--- src/rtl/pipe_hazard_ctrl.sv ---
// Stall/flush sequencer for the 5-stage 8-bit pipeline: load-use, branch/RET redirects, interrupt entry.
// Define PIPE_HAZARD_CTRL_INTR_EN to build the interrupt-entry path (INT_* states, save_pc, intr_vec_sel, intr_ack).
module pipe_hazard_ctrl #(
   parameter int RET_FLUSH_CYC = 2,
   parameter int INT_DRAIN_CYC = 2
) (
   input  logic       clk,
   input  logic       reset,
   input  logic       rd_en_E,
   input  logic [1:0] rd_E,
   input  logic [1:0] ra_D,
   input  logic [1:0] rb_D,
   input  logic       uses_ra_D,
   input  logic       uses_rb_D,
   input  logic       branch_taken_E,
   input  logic       is_ret_M,
   input  logic       intr_req,
   output logic       stall_F,
   output logic       stall_D,
   output logic       flush_D,
   output logic       flush_E,
   output logic       flush_M,
   output logic       save_pc,
   output logic       intr_vec_sel,
   output logic       intr_ack
);

`ifdef PIPE_HAZARD_CTRL_INTR_EN
   typedef enum logic [2:0] {RUN, RET_WAIT, INT_DRAIN, INT_PUSH, INT_VEC} state_t;
   localparam logic [7:0] INT_RELOAD = 8'(INT_DRAIN_CYC - 1);
`else
   typedef enum logic [2:0] {RUN, RET_WAIT} state_t;
   logic unused_intr_req;
   assign unused_intr_req = intr_req;
`endif
   localparam logic [7:0] RET_RELOAD = 8'(RET_FLUSH_CYC - 1);

   state_t     state_q, state_d;
   logic [7:0] cnt_q, cnt_d;
   logic [7:0] cnt_dec;
   logic       luh;
   logic       stall_f_c, stall_d_c, flush_d_c, flush_e_c, flush_m_c;
   logic       save_pc_c, intr_vec_sel_c, intr_ack_c;

   assign luh     = rd_en_E & ((uses_ra_D & (ra_D == rd_E)) | (uses_rb_D & (rb_D == rd_E)));
   assign cnt_dec = (cnt_q == 8'd0) ? 8'd0 : cnt_q - 8'd1;

   always_comb begin
      state_d        = state_q;
      cnt_d          = cnt_q;
      stall_f_c      = 1'b0;
      stall_d_c      = 1'b0;
      flush_d_c      = 1'b0;
      flush_e_c      = 1'b0;
      flush_m_c      = 1'b0;
      save_pc_c      = 1'b0;
      intr_vec_sel_c = 1'b0;
      intr_ack_c     = 1'b0;
      case (state_q)
         RUN: begin
            if (is_ret_M) begin
               flush_d_c = 1'b1;
               flush_e_c = 1'b1;
               flush_m_c = 1'b1;
               state_d   = RET_WAIT;
               cnt_d     = RET_RELOAD;
            end else if (branch_taken_E) begin
               flush_d_c = 1'b1;
               flush_e_c = 1'b1;
            end else if (luh) begin
               stall_f_c = 1'b1;
               stall_d_c = 1'b1;
               flush_e_c = 1'b1;
`ifdef PIPE_HAZARD_CTRL_INTR_EN
            end else if (intr_req) begin
               state_d = INT_DRAIN;
               cnt_d   = INT_RELOAD;
`endif
            end
         end
         RET_WAIT: begin
            flush_d_c = 1'b1;
            flush_e_c = 1'b1;
            cnt_d     = cnt_dec;
            if (cnt_q == 8'd0) state_d = RUN;
         end
`ifdef PIPE_HAZARD_CTRL_INTR_EN
         // A redirect during drain restarts it so the redirected PC is the one pushed.
         INT_DRAIN: begin
            stall_f_c = 1'b1;
            flush_d_c = 1'b1;
            if (is_ret_M) begin
               flush_e_c = 1'b1;
               flush_m_c = 1'b1;
               cnt_d     = INT_RELOAD;
            end else if (branch_taken_E) begin
               flush_e_c = 1'b1;
               cnt_d     = INT_RELOAD;
            end else begin
               cnt_d = cnt_dec;
               if (cnt_q == 8'd0) state_d = INT_PUSH;
            end
         end
         INT_PUSH: begin
            save_pc_c = 1'b1;
            stall_f_c = 1'b1;
            flush_d_c = 1'b1;
            state_d   = INT_VEC;
         end
         INT_VEC: begin
            intr_vec_sel_c = 1'b1;
            intr_ack_c     = 1'b1;
            flush_d_c      = 1'b1;
            state_d        = RUN;
         end
`endif
         default: begin
            state_d = RUN;
            cnt_d   = 8'd0;
         end
      endcase
   end

   always_ff @(posedge clk or negedge reset) begin
      if (!reset) begin
         state_q <= RUN;
         cnt_q   <= 8'd0;
      end else begin
         state_q <= state_d;
         cnt_q   <= cnt_d;
      end
   end

   // Outputs are gated by reset so nothing leaks while it is held low.
   assign stall_F      = reset & stall_f_c;
   assign stall_D      = reset & stall_d_c;
   assign flush_D      = reset & flush_d_c;
   assign flush_E      = reset & flush_e_c;
   assign flush_M      = reset & flush_m_c;
   assign save_pc      = reset & save_pc_c;
   assign intr_vec_sel = reset & intr_vec_sel_c;
   assign intr_ack     = reset & intr_ack_c;

endmodule
--- config.mk ---
export PLATFORM = asap7
export DESIGN_NAME = pipe_hazard_ctrl
export DESIGN_NICKNAME = d
export VERILOG_FILES = /design/src/rtl/pipe_hazard_ctrl.sv
export SDC_FILE = /design/constraint.sdc
export NUM_CORES = 1
export LEC_CHECK = 0
export ABC_AREA = 1
export BUFFER_PORTS_ARGS = -buffer_cell BUFx2_ASAP7_75t_R
export CAP_MARGIN = 30
export CORE_MARGIN = 2
export CORE_UTILIZATION = 50
export CORNER = TC
export DETAILED_ROUTE_END_ITERATION = 12
export GPL_ROUTABILITY_DRIVEN = 1
export GPL_TIMING_DRIVEN = 0
export HOLD_SLACK_MARGIN = 5.0
export PLACE_DENSITY = 0.87
export SETUP_SLACK_MARGIN = 50.0
export SLEW_MARGIN = 25
export SYNTH_ARGS = -nofsm -noshare
export SYNTH_HDL_FRONTEND = slang
export SYNTH_SLANG_ARGS = --single-unit
--- constraint.sdc ---
# times in ps, capacitances in fF
create_clock -name clk -period 310 [get_ports clk]
set_clock_uncertainty 20 [all_clocks]
set_input_delay 62 -clock clk [delete_from_list [all_inputs] [get_ports clk]]
set_output_delay 62 -clock clk [all_outputs]
set_load 0.5 [all_outputs]
==> impl_metrics.tcl, run 1 <==
set metrics [dict create \
    synth_cell_types 22 \
    drcViolationCount 0 \
    fin_tns_setup_ps 0 \
    power.density_nw_per_um2 5590 \
    syn_area_um2 9.96 \
    relSlewSlack_pct 82.9 \
    p_leak_nw 9.26 \
    setup_violations 0 \
    die_h_um 8.46 \
    p_int_mw 0.0486 \
    place_hpwl_um 166 \
    synthTopCellsByArea "DFFASRHQNx1, XOR2x2, OAI21x1" \
    rsz0062_at_grt "true" \
    area_growth_pct 34.7 \
    diodes 0 \
    clkPwrFrac_pct 33.8 \
    cts_tree "built" \
    rows 15 \
    synth-seq-cells 9 \
    report.final.hold_viol_count 0 \
    wl_m2_um 59 \
    wl_m3_um 118 \
    cap_violations 0 \
    async_reset_ff_share_pct 100 \
    ant_nets 0 \
    synth_area_leader_cell "DFFASRHQNx1" \
    firstDrtPassIters 2 \
    synthDominantCellAreaShare_pct 34.3 \
    combPwrFrac_pct 34.4 \
    wl_m4_um 23 \
    io_buffers 17 \
    cts_sinks 9 \
    min_period_over_period_pct 95.2 \
    drv_slew 0 \
    dieArea_um2 71.6 \
    io_pins 22 \
    p_switching_mw 0.0263 \
    core_area_um2 17.7 \
    vdd_drop_max_mv 1.43 \
    cts_buffers 3 \
    ys_seq_area_share_pct 34.3 \
    fmax_mhz 3390 \
    vias 718 \
    worstSetupEndpointType "primary output" \
    grt_pass1_wl_um 355 \
    tightest_slew_ps 54.7 \
    cp.arrival_ps 213 \
    worstPathRequired_ps 228 \
    post-route-util_pct 75.7 \
    n_fill_cell 89 \
    startpoint_type "flip-flop" \
    ys.flop_type "DFFASRHQNx1" \
    path_max_fanout 2 \
    crit_type "flip-flop to primary output" \
    hold_class "input pin to asynchronous set/reset pin" \
    avgSynthCellArea_um2 0.142 \
    grt_start_max_net_pins 10 \
    cts_max_path_buffers 2 \
    wl_per_cell_um 1.64 \
    syn_inst 70 \
    drt-vias-per-instance 5.24 \
    path_clk_slew_ps 19 \
    place_congestion 0.517 \
    drive_above_1_share_pct 48.6 \
    grt_pass1_vias 742 \
    status "finished clean" \
    die_x_um 8.46 \
    cts-root-buf "BUFx2" \
    yosysWarningCount 1 \
    final.min_clock_period_ps 295 \
    drt_wl_total_um 225 \
    nets 122 \
    grt_usage_pct 4.13 \
    worstSkewPairLatency_ps 40 \
    start_util_pct 56.2 \
    drtIter0Drc 7 \
    seq_power_share_pct 31.9 \
    switching_share_pct 35.1 \
    h-tree-depth 1 \
    overflow 0 \
]
-- metal layers --
layer | GRT usage (%) | share of wire, % | vias to the layer above
M3 | 9.22 | 52 | 49
M5 | 2.09 | 11 | 0
M4 | 2.24 | 10 | 24
M6 | 0 | 0 | 0
M2 | 6.52 | 26 | 366
M1 | - | - | 279
M7 | 0 | 0 | -
-- registers in the layout, indices dropped and copies added (netlist names) --
signal   cells
state_q      1
cnt_q        8
-- cell type report --
cell class / instances / area (um^2) / area share (%)
Tap cell: 30 / 0.875 / 6.52
Timing Repair Buffer: 23 / 1.81 / 13.5
Buffer: 4 / 0.306 / 2.28
Sequential cell: 9 / 3.41 / 25.4
Multi-Input combinational cell: 49 / 5.86 / 43.7
Tie cell: 12 / 0.525 / 3.91
Inverter: 6 / 0.335 / 2.50
Clock buffer: 4 / 0.292 / 2.17
-- critical path: stages, from the launching register on --
cell and delay, ps:
DFFASRHQNx1 70, INVx4 11, OR3x1 34, AND2x4 26, INVx3 8, NAND2x1 7, BUFx3 17
-- power by group through the flow --
| stage | Combinational [mW] | Clock [mW] | Sequential (mW) |
|---|---|---|---|
| 3_5_place_dp | 0.0230 | 0 | 0.0247 |
| 4_1_cts | 0.0246 | 0.0254 | 0.0239 |
| 6_report | 0.0258 | 0.0253 | 0.0239 |
| 2_1_floorplan | 0.0170 | 0 | 0.0245 |
| 5_1_grt | 0.0270 | 0.0272 | 0.0239 |
| 3_3_place_gp | 0.0227 | 0 | 0.0246 |
-- synth_stat cells (2+ instances only) --
library cell / instances
NOR2x2: 2
OR3x1: 4
NAND2x2: 2
BUFx2: 4
XNOR2x2: 3
NAND2x1: 7
DFFASRHQNx1: 9
INVx1: 5
OAI21x1: 7
AND3x1: 3
XOR2x2: 6
NOR2x1: 6
AND2x2: 2
NOR3x1: 2
-- what timing repair did --
item,in CTS,in global routing
setup buffers,3,2
gates resized for setup,5,2
pin swaps,3,3
hold endpoints to repair,9,0
hold buffers,1,0
endpoints found under the setup margin,4,5
-- path summary, 6_finish.rpt --
check                        endpoint  cells past startpoint        from  slack (ps)
max reg2reg                  cnt_q[5]                      5    cnt_q[0]          66
max in group asynchronous  state_q[0]                      2       reset         232
min                          cnt_q[2]                      2       reset          20
min in group clk             cnt_q[3]                      3    is_ret_M          40
max                           flush_E                      6  state_q[0]          15
min reg2reg                  cnt_q[6]                      3    cnt_q[6]          56
-- cell usage in the layout (no fill, tap or decap), drive strengths merged --
cell type  instances
XOR2               6
AOI21              1
TIELO              3
NAND2              9
OA21               1
OR3                4
BUF               31
AND2               3
OAI21              7
OA211              1
DFFASRHQN          9
TIEHI              9
NOR3               2
NOR2               8
AND3               3
XNOR2              3
INV                6
NAND3              1
-- cells by family (layout without fill, tap and decap cells) --
kind of cell           after synthesis  count (layout)  synth area share [%]
other                                2              12                 0.878
flip-flops                           9               9                  34.3
buffers and inverters               10              37                  6.00
AO/OA/AOI/OAI                       10              10                  11.6
AND/OR/NAND/NOR                     30              30                  32.8
XOR/XNOR                             9               9                  14.5
-- stage by stage --
stage	worst slack [ps]	total power, mW	area, um^2	hold WS, ps	cells
floorplan	53.9	0.0415	10.4	20.8	80
global placement	24.6	0.0473	12.5	46.5	127
detailed placement	21.4	0.0477	12.5	46.8	127
CTS	17.1	0.0739	13.2	21.6	135
global route	8.84	0.0781	13.4	19.1	137
finish	14.9	0.0749	13.4	20.4	137
Note: power is estimated with default switching activity, not from simulation.
==> run 2: changes to the inputs <==
--- a/config.mk
+++ b/config.mk
@@ -8,14 +8,16 @@
 export ABC_AREA = 1
 export BUFFER_PORTS_ARGS = -buffer_cell BUFx2_ASAP7_75t_R
 export CAP_MARGIN = 30
+export CELL_PAD_IN_SITES_DETAIL_PLACEMENT = 0
+export CELL_PAD_IN_SITES_GLOBAL_PLACEMENT = 1
 export CORE_MARGIN = 2
-export CORE_UTILIZATION = 50
+export CORE_UTILIZATION = 40
 export CORNER = TC
 export DETAILED_ROUTE_END_ITERATION = 12
 export GPL_ROUTABILITY_DRIVEN = 1
 export GPL_TIMING_DRIVEN = 0
 export HOLD_SLACK_MARGIN = 5.0
-export PLACE_DENSITY = 0.87
+export PLACE_DENSITY = 0.88
 export SETUP_SLACK_MARGIN = 50.0
 export SLEW_MARGIN = 25
 export SYNTH_ARGS = -nofsm -noshare
==> impl_metrics.tcl, run 2 (synthesis gave the netlist of run 1 again) <==
set metrics [dict create \
    firstDrtPassIters 2 \
    switching_share_pct 34.3 \
    wl_m3_um 87 \
    setup_violations 0 \
    layout.cells.most_common "BUFx2" \
    p_switching_mw 0.0254 \
    report.final.hold_viol_count 0 \
    rsz0062_at_grt "true" \
    n_fill_cell 126 \
    final.min_clock_period_ps 294 \
    core_area_um2 22.6 \
    fin_tns_setup_ps 0 \
    diodes 0 \
    startpoint_type "flip-flop" \
    drive_above_1_share_pct 48.1 \
    cap_violations 0 \
    vias 719 \
    grt_start_max_net_pins 10 \
    hold_class "input pin to asynchronous set/reset pin" \
    clkPwrFrac_pct 33.8 \
    drt_wl_total_um 192 \
    wl_per_cell_um 1.37 \
    reg_top3 "cnt_q: 8 flops, state_q: 1 flops" \
    min_period_over_period_pct 94.9 \
    nets 121 \
    layout_common_cells "BUFx2, BUFx3, DFFASRHQNx1, TIEHIx1" \
    dieArea_um2 80.8 \
    cts-root-buf "BUFx2" \
    fmax_mhz 3400 \
    area_growth_pct 34.8 \
    place_hpwl_um 158 \
    wl_m4_um 21 \
    cts_max_path_buffers 2 \
    worstPathRequired_ps 228 \
    grt_pass1_wl_um 317 \
    wl_m2_um 67 \
    status "finished clean" \
    die_x_um 8.99 \
    overflow 0 \
    top_register "cnt_q" \
    h-tree-depth 1 \
    path_max_fanout 2 \
    p_leak_nw 9.05 \
    combPwrFrac_pct 33.9 \
    seq_power_share_pct 32.3 \
    drtIter0Drc 26 \
    place_congestion 0.511 \
    relSlewSlack_pct 83.2 \
    start_util_pct 44.1 \
    power_mw 0.0738 \
    p_int_mw 0.0485 \
    path_clk_slew_ps 18 \
    vdd_drop_max_mv 1.91 \
    cts_buffers 3 \
    die_h_um 8.99 \
    io_buffers 17 \
    largest_reg_flops 8 \
    crit_type "flip-flop to primary output" \
    power.density_nw_per_um2 5500 \
    tightest_slew_ps 53.6 \
    drcViolationCount 0 \
    worstSetupEndpointType "primary output" \
    cts_tree "built" \
    cp.arrival_ps 212 \
    io_pins 22 \
    grt_pass1_vias 663 \
    ant_nets 0 \
    grt_usage_pct 3.13 \
    worstSkewPairLatency_ps 38 \
    drv_slew 0 \
    rows 17 \
    drt-vias-per-instance 5.14 \
    cts_sinks 9 \
]
[run 2: cell count changes in the layout (fill, tap and decap cells not counted)]
cell | previous run | this run
INVx2 | 0 | 1
BUFx3 | 10 | 9
INVx3 | 1 | 0
[run 2: power groups by stage]
stage                     clock (mW)  combinational, mW  sequential (mW)
after floorplan                    0             0.0170           0.0245
after global placement             0             0.0228           0.0246
after detailed placement           0             0.0230           0.0246
after CTS                     0.0252             0.0244           0.0239
after global routing          0.0267             0.0263           0.0239
final                         0.0249             0.0250           0.0239
[run 2: area by class of cell]
class / count / area, um^2 / area share, %
Buffer: 4 / 0.306 / 2.28
Clock buffer: 4 / 0.292 / 2.17
Inverter: 6 / 0.321 / 2.39
Multi-Input combinational cell: 49 / 5.86 / 43.6
Sequential cell: 9 / 3.41 / 25.4
Tap cell: 34 / 0.991 / 7.38
Tie cell: 12 / 0.525 / 3.91
Timing Repair Buffer: 22 / 1.72 / 12.8
[run 2: path summary, 6_finish.rpt]
check / startpoint / endpoint / slack, ps / cells after the start
hold / removal: reset / cnt_q[7] / 25 / 2
min in group clk: is_ret_M / cnt_q[1] / 41 / 3
hold reg to reg: cnt_q[6] / cnt_q[6] / 53 / 3
setup reg to reg: state_q[0] / cnt_q[4] / 61 / 7
max in group asynchronous: reset / cnt_q[3] / 230 / 2
setup / recovery: state_q[0] / flush_E / 16 / 6
[run 2: metal layers]
metal	GRT usage, %	vias up	share of wire [%]
M1	-	277	-
M2	6.40	386	35
M3	5.96	43	45
M4	1.65	13	11
M5	1.26	0	7.3
M6	0	0	0
M7	0	-	0
[run 2: critical path: stages (launching register included)]
cell,delay (ps)
DFFASRHQNx1,72
INVx4,11
OR3x1,34
AND2x4,23
INVx2,7
NAND2x1,8
BUFx3,18
[run 2: through the flow]
stage          worst slack [ps]  instances  hold slack [ps]  util (%)  cell area (um^2)
2_1_floorplan              53.9         80             20.8         -              10.4
3_3_place_gp               24.9        131             47.6      56.0              12.6
3_5_place_dp               22.9        131             47.9      56.0              12.6
4_1_cts                    14.1        138             24.7      58.6              13.2
5_1_grt                    9.97        140             24.1      59.5              13.4
6_report                   15.8        140             24.6      59.5              13.4
[run 2: timing repair]
item / CTS / global route
setup buffers: 2 / 2
hold endpoints to repair: 9 / 0
pin swaps: 1 / 1
setup endpoints to repair: 4 / 5
gates resized for setup: 3 / 3
hold buffers: 1 / 0
==> run 3: changes to the inputs <==
--- a/config.mk
+++ b/config.mk
@@ -5,13 +5,12 @@
 export SDC_FILE = /design/constraint.sdc
 export NUM_CORES = 1
 export LEC_CHECK = 0
-export ABC_AREA = 1
 export BUFFER_PORTS_ARGS = -buffer_cell BUFx2_ASAP7_75t_R
 export CAP_MARGIN = 30
 export CELL_PAD_IN_SITES_DETAIL_PLACEMENT = 0
 export CELL_PAD_IN_SITES_GLOBAL_PLACEMENT = 1
 export CORE_MARGIN = 2
-export CORE_UTILIZATION = 40
+export CORE_UTILIZATION = 39
 export CORNER = TC
 export DETAILED_ROUTE_END_ITERATION = 12
 export GPL_ROUTABILITY_DRIVEN = 1
==> impl_metrics.tcl, run 3 <==
set metrics [dict create \
    die_x_um 8.78 \
    grt_usage_pct 3.21 \
    drv_slew 0 \
    grt_start_max_net_pins 11 \
    ys_seq_area_share_pct 38.2 \
    io_buffers 17 \
    syn_area_um2 8.92 \
    final.min_clock_period_ps 310 \
    vdd_drop_max_mv 2.25 \
    die_h_um 8.78 \
    place_hpwl_um 152 \
    h-tree-depth 1 \
    place_congestion 0.512 \
    hold_class "input pin to asynchronous set/reset pin" \
    cp_num_buf_inv 3 \
    ys.flop_type "DFFASRHQNx1" \
    nets 119 \
    rows 17 \
    cp_slowest_cell "AND5x1" \
    async_reset_ff_share_pct 100 \
    overflow 0 \
    cap_violations 0 \
    io_pins 22 \
    seq_power_share_pct 38.8 \
    path_max_fanout 2 \
    cts_buffers 3 \
    post-route-util_pct 61.6 \
    drt-vias-per-instance 5.25 \
    path_delay_family "simple AND/OR/NAND/NOR gates" \
    min_period_over_period_pct 99.9 \
    synth-seq-cells 9 \
    cts_sinks 9 \
    layout_common_cells "BUFx2, BUFx3, DFFASRHQNx1, TIEHIx1, NAND2x1" \
    grt_pass1_wl_um 316 \
    hold-worst-slack_ps 18.8 \
    fin_cells 138 \
    dieArea_um2 77.1 \
    relSlewSlack_pct 80.5 \
    core_area_um2 21.6 \
    avgSynthCellArea_um2 0.137 \
    p_leak_nw 13.2 \
    synthDominantCellAreaShare_pct 38.2 \
    p_switching_mw 0.0164 \
    synth.most_common_cell "DFFASRHQNx1" \
    vias 724 \
    worstPathRequired_ps 228 \
    yosysWarningCount 1 \
    tightest_slew_ps 62.3 \
    ant_nets 0 \
    grt_pass1_vias 659 \
    path_cells "BUFx12f, XNOR2x2, AND5x1, AO21x1, AND4x1, BUFx3, BUFx3" \
    worstSetupEndpointType "primary output" \
    drt_wl_total_um 201 \
    drcViolationCount 0 \
    cts-root-buf "BUFx2" \
    report.final.hold_viol_count 0 \
    syn_inst 65 \
    clkPwrFrac_pct 41.5 \
    worstSkewPairLatency_ps 39 \
    synthTopCellsByArea "DFFASRHQNx1, NAND2x1, XNOR2x2" \
    yosys-top-cells-count "DFFASRHQNx1, NAND2x1, INVx1" \
    fmax_mhz 3230 \
    reg_top3 "cnt_q: 8 flops, state_q: 1 flops" \
    synth_cell_types 22 \
    firstDrtPassIters 3 \
    n_fill_cell 114 \
    rsz0062_at_grt "true" \
    synth_area_leader_cell "DFFASRHQNx1" \
    drtIter0Drc 24 \
    path_clk_slew_ps 19 \
    setup_violations 0 \
    cts_tree "built" \
    max_stage_delay_ps 40 \
    top_register "cnt_q" \
    wl_per_cell_um 1.46 \
    switching_share_pct 27.3 \
    drive_above_1_share_pct 47.1 \
    placedCellCount 126 \
    cpMostUsedCell "BUFx3" \
    startpoint_type "input pin" \
    area_growth_pct 48.9 \
    start_util_pct 41.4 \
    largest_reg_flops 8 \
    layout.cells.most_common "BUFx2" \
    p_int_mw 0.0438 \
    combPwrFrac_pct 19.6 \
    diodes 0 \
    power.density_nw_per_um2 4540 \
    cts_max_path_buffers 2 \
    crit_type "input pin to primary output" \
    cp.arrival_ps 228 \
    status "finished clean" \
]
[run 3: cell families after synthesis]
kind of cell,after synthesis,share of synthesized area [%]
XOR/XNOR,5,9.15
buffers and inverters,12,9.48
AND/OR/NAND/NOR,19,19.6
other,2,0.980
AO/OA/AOI/OAI,18,22.5
flip-flops,9,38.2
[run 3: routing by layer]
layer  share of wire, %  routed length (um)  GRT usage (%)  vias up
M7                    0                   0              0        -
M5                  3.5                   7          0.803        0
M2                   32                  64           6.16      374
M4                   17                  34           2.96       13
M1                    -                   -              -      286
M3                   47                  94           5.89       51
M6                    0                   0              0        0
[run 3: area by class of cell]
type / count / area [um^2] / area share [%]
Buffer: 6 / 0.714 / 5.38
Sequential cell: 9 / 3.41 / 25.7
Inverter: 6 / 0.262 / 1.98
Multi-Input combinational cell: 42 / 4.64 / 34.9
Tie cell: 12 / 0.525 / 3.95
Clock buffer: 4 / 0.292 / 2.20
Tap cell: 34 / 0.991 / 7.46
Timing Repair Buffer: 25 / 2.45 / 18.4
[run 3: path summary, 6_finish.rpt]
| path | start | end | slack [ps] | cells past startpoint |
|---|---|---|---|---|
| min in group clk | is_ret_M | state_q[0] | 33 | 3 |
| max in group asynchronous | reset | cnt_q[0] | 234 | 2 |
| min reg2reg | cnt_q[6] | cnt_q[6] | 41 | 1 |
| min | reset | cnt_q[6] | 19 | 2 |
| max reg2reg | cnt_q[1] | cnt_q[5] | 61 | 5 |
| max | rd_E[1] | stall_F | 0.4 | 7 |
[run 3: metrics by stage]
step | total power, mW | instance area (um^2) | worst slack [ps] | setup TNS (ps)
CTS | 0.0601 | 12.9 | 0.421 | 0
global placement | 0.0337 | 11.6 | -7.48 | -7.48
detailed placement | 0.0338 | 11.6 | -7.61 | -7.61
finish | 0.0603 | 13.3 | 0.418 | 0
global route | 0.0628 | 13.3 | -4.31 | -4.31
floorplan | 0.0291 | 9.37 | 32.8 | 0
[run 3: power by group through the flow]
| stage | clock network (mW) | registers [mW] | logic (mW) |
|---|---|---|---|
| after floorplan | 0 | 0.0241 | 0.00502 |
| after global routing | 0.0271 | 0.0233 | 0.0124 |
| after CTS | 0.0250 | 0.0234 | 0.0117 |
| after global placement | 0 | 0.0240 | 0.00966 |
| after detailed placement | 0 | 0.0240 | 0.00973 |
| final | 0.0250 | 0.0234 | 0.0118 |
[run 3: repair_timing]
item / CTS / global route
hold buffers: 1 / 0
pin swaps: 5 / 2
resized for setup: 14 / 2
setup endpoints to repair: 6 / 6
hold endpoints to repair: 9 / 0
setup buffers: 3 / 4
gates cloned: 0 / 0
